File: config.mk
export PLATFORM = ihp-sg13g2
export DESIGN_NAME = imem_loader
export DESIGN_NICKNAME = d
export VERILOG_FILES = /design/src/rtl/imem_loader.sv
export SDC_FILE = /design/constraint.sdc
export NUM_CORES = 1
export LEC_CHECK = 0
export BUFFER_PORTS_ARGS = -buffer_cell sg13g2_buf_4
export CORE_MARGIN = 20
export CORE_UTILIZATION = 45
export DETAILED_ROUTE_END_ITERATION = 7
export PLACE_DENSITY = 0.65
export REMOVE_ABC_BUFFERS = 1
export SETUP_SLACK_MARGIN = 0.05
export SLEW_MARGIN = 0
export SYNTH_ARGS = -nofsm -noshare
export SYNTH_HDL_FRONTEND = slang
export SYNTH_SLANG_ARGS = --single-unit
File: constraint.sdc
create_clock -name clk -period 3.2 [get_ports clk]
set_clock_uncertainty 0.1 [all_clocks]
set_input_delay 0.32 -clock clk [delete_from_list [all_inputs] [get_ports clk]]
set_output_delay 0.32 -clock clk [all_outputs]
set_load 0.01 [all_outputs]
File: src/rtl/imem_loader.sv
// Instruction memory loader: assembles big-endian words from a byte stream,
// writes them sequentially, and holds the pipeline in reset until the load settles.
//
// state  | meaning
// -------+--------------------------------------------------------------
// IDLE   | after reset; waits for start, pipeline held in reset
// LEN_HI | accepting high byte of the word count
// LEN_LO | accepting low byte of the word count; dispatch on N
// DATA   | accepting program bytes, one write per 4 bytes
// DRAIN  | last word written; settle counter runs before release
// DONE   | load complete, pipeline released; start reloads
// ERR    | header count exceeded DEPTH; start retries
module imem_loader #(
    parameter int DEPTH     = 1024,
    parameter int ADDR_W    = 10,
    parameter int POST_HOLD = 4
) (
    input  logic              clk,
    input  logic              reset,
    input  logic              start,
    input  logic              byte_valid,
    input  logic [7:0]        byte_data,
    output logic              byte_ready,
    output logic              imem_wr_en,
    output logic [ADDR_W-1:0] imem_wr_addr,
    output logic [31:0]       imem_wr_data,
    output logic              cpu_reset,
    output logic              done,
    output logic              error
);

    localparam int HOLD_W = (POST_HOLD > 1) ? $clog2(POST_HOLD) : 1;
    localparam logic [HOLD_W-1:0] HOLD_LOAD = HOLD_W'(POST_HOLD - 1);
    localparam logic [16:0] DEPTH_LIM = 17'(DEPTH);

    typedef enum logic [2:0] {
        S_IDLE,
        S_LEN_HI,
        S_LEN_LO,
        S_DATA,
        S_DRAIN,
        S_DONE,
        S_ERR
    } state_t;

    state_t state, state_next;

    logic [7:0]        len_hi;
    logic [15:0]       n_words;
    logic [ADDR_W-1:0] word_idx;
    logic [1:0]        byte_idx;
    logic [23:0]       asm_word;
    logic [HOLD_W-1:0] hold_cnt;

    logic        accept;
    logic [15:0] len_full;
    logic        last_word;

    assign accept    = byte_valid && byte_ready;
    assign len_full  = {len_hi, byte_data};
    assign last_word = (16'(word_idx) == (n_words - 16'd1));

    always_comb begin
        state_next = state;
        case (state)
            S_IDLE, S_DONE, S_ERR: begin
                if (start) state_next = S_LEN_HI;
            end
            S_LEN_HI: begin
                if (accept) state_next = S_LEN_LO;
            end
            S_LEN_LO: begin
                if (accept) begin
                    if (len_full == 16'd0)
                        state_next = S_DRAIN;
                    else if ({1'b0, len_full} > DEPTH_LIM)
                        state_next = S_ERR;
                    else
                        state_next = S_DATA;
                end
            end
            S_DATA: begin
                if (accept && (byte_idx == 2'd3) && last_word) state_next = S_DRAIN;
            end
            S_DRAIN: begin
                if (hold_cnt == '0) state_next = S_DONE;
            end
            default: state_next = S_IDLE;
        endcase
    end

    always_ff @(posedge clk) begin
        if (reset) begin
            state        <= S_IDLE;
            byte_ready   <= 1'b0;
            imem_wr_en   <= 1'b0;
            imem_wr_addr <= '0;
            imem_wr_data <= '0;
            cpu_reset    <= 1'b1;
            done         <= 1'b0;
            error        <= 1'b0;
            len_hi       <= '0;
            n_words      <= '0;
            word_idx     <= '0;
            byte_idx     <= '0;
            asm_word     <= '0;
            hold_cnt     <= '0;
        end else begin
            state      <= state_next;
            // Outputs follow the next state so they line up with the state register.
            byte_ready <= (state_next == S_LEN_HI) || (state_next == S_LEN_LO) ||
                          (state_next == S_DATA);
            cpu_reset  <= (state_next != S_DONE);
            done       <= (state_next == S_DONE);
            error      <= (state_next == S_ERR);
            imem_wr_en <= 1'b0;

            case (state)
                S_LEN_HI: begin
                    if (accept) len_hi <= byte_data;
                end
                S_LEN_LO: begin
                    if (accept) begin
                        n_words  <= len_full;
                        word_idx <= '0;
                        byte_idx <= '0;
                    end
                end
                S_DATA: begin
                    if (accept) begin
                        byte_idx <= byte_idx + 2'd1;
                        if (byte_idx == 2'd3) begin
                            imem_wr_en   <= 1'b1;
                            imem_wr_addr <= word_idx;
                            imem_wr_data <= {asm_word, byte_data};
                            // Stop at the final index so the address never wraps.
                            if (!last_word) word_idx <= word_idx + ADDR_W'(1);
                        end else begin
                            asm_word <= {asm_word[15:0], byte_data};
                        end
                    end
                end
                default: ;
            endcase

            if ((state_next == S_DRAIN) && (state != S_DRAIN))
                hold_cnt <= HOLD_LOAD;
            else if ((state == S_DRAIN) && (hold_cnt != '0))
                hold_cnt <= hold_cnt - HOLD_W'(1);
        end
    end

endmodule

==> flow_metrics.env, run 1 <==
export IMPL_outcome="finished with violations"
export IMPL_violations="max-fanout violations"
export IMPL_crit_type="flop to flop"
export IMPL_ant_nets=0
export IMPL_maxCapViolations=0
export IMPL_hold_violations=0
export IMPL_cts_repair_resized=0
export IMPL_cp_start_kind="flop"
export IMPL_ys_types=33
export IMPL_grt_usage_pct=6.537
export IMPL_post_cts_setup_buffers=0
export IMPL_wl_metal3_mm=7.222
export IMPL_worst_ir_drop_vdd_v=0.009269
export IMPL_ctsHoldBuffers=0
export IMPL_place_congestion=0.5025
export IMPL_cts_htree_levels=4
export IMPL_required_ns=3.28
export IMPL_cts_tree="built"
export IMPL_die_h_um=187.2
export IMPL_r2r_cells=8
export IMPL_crit_slowest_cell="nor4_2"
export IMPL_io_buffer_count=58
export IMPL_yosysSeqAreaShare_pct=56.25
export IMPL_vias=4237
export IMPL_wirelength_mm=16.76
export IMPL_power_leakage_nw=623.9
export IMPL_remaining_drc_errors=0
export IMPL_core_area_sq_mm=0.02110
export IMPL_power_density_mw_per_mm2=257.8
export IMPL_setup_viol=0
export IMPL_cts_sinks=112
export IMPL_hp_class="input pin to flop"
export IMPL_slowest_delay_ns=0.26
export IMPL_fmax_mhz=536.8
export IMPL_cts_root_buf="buf_8"
export IMPL_path_clk_slew_ns=0.03
export IMPL_worstMarginPinSlew_ns=0.4297
export IMPL_netlist_area_sq_mm=0.009754
export IMPL_yosysWarnings=1
export IMPL_min_period_over_period_pct=58.21
export IMPL_crit_path_end="hold_cnt[1]"
export IMPL_synthToLayoutAreaGrowth_pct=23.75
export IMPL_drv_fanout=1
export IMPL_overflow=0
export IMPL_grt_antenna_before_repair=0
export IMPL_insertion_delay_ns=0.30
export IMPL_cts_made_buffers=17
export IMPL_taps=0
export IMPL_metal2_length_mm=9.346
export IMPL_row_count=38
export IMPL_drive_above_1_share_pct=10.36
export IMPL_power_mw=3.112
export IMPL_route_metal4_wl_um=194
export IMPL_setup_tns_ns=0
export IMPL_drtPass1Iterations=4
export IMPL_end_kind="flop"
export IMPL_rrSetupSlack_ns=1.34
export IMPL_path_cells="nor4_2, nand3_1, mux2_1, a221oi_1, nor3_1, a21o_2, nand3b_1, a21o_1"
export IMPL_grt_max_degree=17
export IMPL_cts_buffer_depth=2
export IMPL_worstPathArrival_ns=1.94
export IMPL_hpwl_mm=13.32
export IMPL_via_per_inst=5.418
export IMPL_wire_per_inst_um=21.44
export IMPL_first_iter_violations=256
export IMPL_die_x_um=187.2
export IMPL_ys_seq_elements=112
export IMPL_highest_layer="Metal4"
export IMPL_finalNetCount=796
export IMPL_cp_startpoint="n_words[1]"
export IMPL_min_period_ns=1.863
export IMPL_crit_fanout=6
export IMPL_drv_slew=0
export IMPL_io_pins=59
export IMPL_rsz0062_at_grt="no"
export IMPL_slew_headroom_pct=82.86
export IMPL_grt_pass1_wl_mm=27.32
export IMPL_start_util_pct=46.23
export IMPL_die_area_sq_mm=0.03505
export IMPL_r2r_start="n_words[1]"
export IMPL_num_antenna_cells=0
export IMPL_synthCells=598
export IMPL_rr_endpoint="hold_cnt[1]"
export IMPL_avgSynthCellArea_sq_um=16.31
export IMPL_grt_pass1_vias=4350
-- state kept, by name, indices dropped and copies added (netlist names), 2 cells and up --
signal and flops:
word_idx 10, n_words 16, len_hi 8, imem_wr_addr 10, imem_wr_data 32, byte_idx 2, state 3, asm_word 24
hold_cnt 2
-- worst max-delay path: cells and delay by family, from the launching register on --
kind	cells	cell delay [ns]
simple gates	4	0.80
compound gates	3	0.44
mux	1	0.18
flops	1	0.23
-- per-layer routing --
layer | global-route usage, % | vias to the layer above
Metal1 | - | 2322
Metal2 | 16.31 | 1866
Metal3 | 10.50 | 49
Metal4 | 0 | 0
Metal5 | 0 | -
-- metrics by stage --
step | cell area [sq um] | hold WS, ns | worst slack [ns] | instances | utilization [%]
final | 12070 | 0.1087 | 1.337 | 782 | 57.22
after CTS | 12070 | 0.09132 | 1.345 | 782 | 57.22
after floorplan | 10180 | 0.1665 | 1.231 | 665 | -
after global routing | 12070 | 0.08161 | 1.169 | 782 | 57.22
after global placement | 11320 | 0.1861 | 1.397 | 765 | 53.66
after detailed placement | 11320 | 0.1891 | 1.343 | 765 | 53.66
-- cell type report --
cell class                 instances  area (sq um)
timing repair buffer             100          1147
fill                            1158          9027
inverter                           7         38.10
multi-input combinational        434          3837
clock buffer                      17         749.3
sequential                       112          5487
tie                              112         812.9
-- cells by family after synthesis --
family                 Yosys count  share of synthesized area (%)
XOR/XNOR                        11                          1.637
AND/OR/NAND/NOR                297                          24.81
AO/OA/AOI/OAI                  118                          11.40
buffers and inverters           51                          4.334
multiplexers                     8                          1.488
flip-flops                     112                          56.25
other                            1                        0.07441
-- synthesized netlist by cell type --
cell type    n  area share [%]
a21o_1       3            0.39
a21o_2       1            0.15
a21oi_1    104             9.7
a221oi_1     4            0.60
a22oi_1      2            0.22
and2_1      14             1.3
and3_1       4            0.52
buf_1       38             2.8
buf_2        1           0.093
buf_4        2            0.30
buf_8        3            0.73
dfrbpq_1   112              56
inv_1        7            0.39
mux2_1       8             1.5
nand2_1    184              14
nand2b_1    16             1.5
nand3_1      8            0.74
nand3b_1     3            0.39
nand4_1      2            0.22
nor2_1      29             2.2
nor2_2       1            0.11
nor2b_1      8            0.74
nor2b_2      1            0.13
nor3_1       8            0.74
nor4_1       9             1.0
nor4_2       3            0.67
o21ai_1      4            0.37
or2_1        2            0.19
or3_1        2            0.26
or4_1        3            0.45
tiehi        1           0.074
xnor2_1     10             1.5
xor2_1       1            0.15
-- placed cells by master, fill, tap and decap left out --
cell and n:
tiehi 112, o21ai_1 4, dfrbpq_1 112, inv_1 7
xor2_1 1, nor4_2 3, nand4_1 2, nand3b_1 3
buf_4 58, a22oi_1 2, buf_16 16, nand3_1 8
nand2b_1 16, buf_1 42, nor2_1 29, nand2_1 184
buf_8 1, and2_1 14, or4_1 3, nor2b_2 1
a21oi_1 104, nor2_2 1, a21o_1 3, or3_1 2
mux2_1 8, or2_1 2, and3_1 4, nor4_1 9
nor3_1 8, nor2b_1 8, a21o_2 1, xnor2_1 10
a221oi_1 4
-- worst min path at each step --
stage	startpoint	to	slack, ns	depth (start not counted)
floorplan	asm_word[16]	imem_wr_data[24]	0.17	2
CTS	byte_data[3]	asm_word[3]	0.09	3
global route	byte_data[3]	len_hi[3]	0.08	3
global placement	asm_word[16]	imem_wr_data[24]	0.19	2
detailed placement	asm_word[17]	imem_wr_data[25]	0.19	2
finish	byte_data[3]	len_hi[3]	0.11	3
-- power breakdown --
part	total (mW)	internal (mW)	switching, mW
logic	0.0773	0.0239	0.0533
clock network	1.13	0.748	0.380
registers	1.91	1.90	0.00410
(Power assumes the default switching activity.)
==> inputs of run 2 (changes only) <==
- PLACE_DENSITY: 0.65 -> 0.68
- clock period: 3.2 -> 1.5 ns (I/O delays scaled with it)
==> run 2 against run 1 <==
  * The flow finishes with violations (max-fanout violations, negative setup slack)
  * Register-to-register slack worse by 1.6 ns
  * Largest cell class unchanged
  * Global-route usage up 0.54 points
  * Worst hold slack worse by 0.065 ns
  * Final cell count up 11%
  * Maximum frequency up 5.6%
  * Non-clock buffer count up 86
  * Clock power up 110%
  * Final area up 7.3%
  * Critical endpoint is now word_idx[7]
  * Routed wire length up 9.1%
  * Sequential power up 110%
==> flow_metrics.env, run 2 (synthesis results as in run 1) <==
export IMPL_grt_pass1_vias=4740
export IMPL_slew_headroom_pct=90.15
export IMPL_place_congestion=0.5042
export IMPL_slowest_delay_ns=0.20
export IMPL_worstPathArrival_ns=1.84
export IMPL_grt_usage_pct=7.077
export IMPL_fmax_mhz=566.8
export IMPL_largest_reg_flops=32
export IMPL_via_per_inst=5.222
export IMPL_rrSetupSlack_ns=-0.26
export IMPL_r2r_start="n_words[2]"
export IMPL_die_area_sq_mm=0.03505
export IMPL_crit_fanout=5
export IMPL_grt_max_degree=17
export IMPL_overflow=0
export IMPL_drv_fanout=1
export IMPL_setup_viol=17
export IMPL_outcome="finished with violations"
export IMPL_ant_nets=0
export IMPL_dp_worst_setup_slack_ns=-0.3416
export IMPL_cts_buffer_depth=2
export IMPL_grt_pass1_wl_mm=29.42
export IMPL_hpwl_mm=14.40
export IMPL_crit_slowest_cell="dfrbpq_2"
export IMPL_end_kind="flop"
export IMPL_r2r_cells=10
export IMPL_timing_hold_ws_ns=0.04339
export IMPL_path_cells="nor4_2, nand3_1, buf_1, buf_1, a221oi_1, nor4_2, buf_2, nor4_2, nand3_1, a21oi_1"
export IMPL_first_iter_violations=241
export IMPL_maxCapViolations=0
export IMPL_dp_cells=832
export IMPL_cpMostUsedCell="nor4_2"
export IMPL_rsz0062_at_grt="yes"
export IMPL_wire_per_inst_um=21.06
export IMPL_min_from="byte_data[2]"
export IMPL_remaining_drc_errors=0
export IMPL_cts_root_buf="buf_8"
export IMPL_holdPathEnd="asm_word[2]"
export IMPL_path_clk_slew_ns=0.03
export IMPL_cts_tree="built"
export IMPL_num_antenna_cells=0
export IMPL_cts_made_buffers=17
export IMPL_drive_above_1_share_pct=15.44
export IMPL_min_period_over_period_pct=117.6
export IMPL_worstMarginPinSlew_ns=0.2470
export IMPL_reg_top3="imem_wr_data: 32 flops, asm_word: 24 flops, n_words: 16 flops"
export IMPL_finalNetCount=882
export IMPL_die_x_um=187.2
export IMPL_power_mw=6.662
export IMPL_required_ns=1.58
export IMPL_hold_violations=0
export IMPL_drtPass1Iterations=5
export IMPL_insertion_delay_ns=0.30
export IMPL_cts_sinks=112
export IMPL_taps=0
export IMPL_start_util_pct=46.23
export IMPL_layout_common_cells="nand2_1 (181), tiehi (112), dfrbpq_1 (108), a21oi_1 (99), buf_1 (96)"
export IMPL_die_h_um=187.2
export IMPL_hp_class="input pin to flop"
export IMPL_fin_cells=868
export IMPL_final_common_cell="nand2_1"
export IMPL_cts_htree_levels=4
export IMPL_min_period_ns=1.764
export IMPL_grt_antenna_before_repair=0
export IMPL_fillCellCount=1139
export IMPL_power_leakage_nw=576.7
export IMPL_wirelength_mm=18.28
export IMPL_io_buffer_count=58
export IMPL_worstHoldPathCells=4
export IMPL_row_count=38
export IMPL_vias=4533
export IMPL_synthToLayoutAreaGrowth_pct=32.79
export IMPL_cp_start_kind="flop"
export IMPL_power_density_mw_per_mm2=514.3
export IMPL_io_pins=59
export IMPL_drv_slew=0
export IMPL_core_area_sq_mm=0.02110
export IMPL_rr_endpoint="word_idx[7]"
export IMPL_worst_ir_drop_vdd_v=0.01995
export IMPL_regMostFlops="imem_wr_data"
export IMPL_crit_type="flop to flop"
export IMPL_violations="max-fanout violations, negative setup slack"
export IMPL_setup_slack_ns=-0.2643
export IMPL_setup_tns_ns=-3.671
run 2: power by group:
group	switching (mW)	total, mW	internal, mW
combinational	0.127	0.198	0.0705
clock	0.802	2.40	1.60
sequential	0.00849	4.07	4.06
total	0.938	6.66	5.72
run 2: worst max-delay path, delay by kind of cell, from the launching register on:
kind	cells	cell delay (ns)
buf+inv	3	0.28
simple gates	5	0.79
compound gates	2	0.28
flops	1	0.20
run 2: cell type report:
type / count / area [sq um] / area share (%)
clock buffer: 17 / 749.3 / 5.785
sequential: 112 / 5494 / 42.41
multi-input combinational: 434 / 3952 / 30.51
inverter: 7 / 38.10 / 0.2942
tie: 112 / 812.9 / 6.275
timing repair buffer: 186 / 1907 / 14.72
run 2: repair_timing:
action / 4_1_cts / 5_1_grt
setup buffers: 9 / 9
hold buffers: 1 / 0
hold endpoints to repair: 2 / 0
setup endpoints to repair: 40 / 84
gates resized for setup: 13 / 27
pin swaps: 16 / 19
run 2: stage by stage:
stage          area [sq um]  utilization (%)
6_report              12950            61.39
5_1_grt               12950            61.39
4_1_cts               12770            60.51
3_5_place_dp          11870            56.28
3_3_place_gp          11870            56.28
2_1_floorplan         10180                -
run 2: layer usage:
| metal | GRT usage (%) | vias to the layer above | wire (um) |
|---|---|---|---|
| Metal1 | - | 2504 | - |
| Metal4 | 0.1265 | 5 | 518 |
| Metal5 | 0 | - | 39 |
| Metal3 | 10.50 | 82 | 7240 |
| Metal2 | 18.66 | 1942 | 10490 |
run 2: worst max path at each step:
stage	endpoint	start	slack, ns
after floorplan	error	state[1]	-0.47
final	word_idx[7]	n_words[2]	-0.26
after CTS	word_idx[7]	n_words[0]	-0.21
after detailed placement	hold_cnt[1]	n_words[1]	-0.34
after global placement	hold_cnt[1]	n_words[0]	-0.24
after global routing	hold_cnt[1]	n_words[2]	-0.32
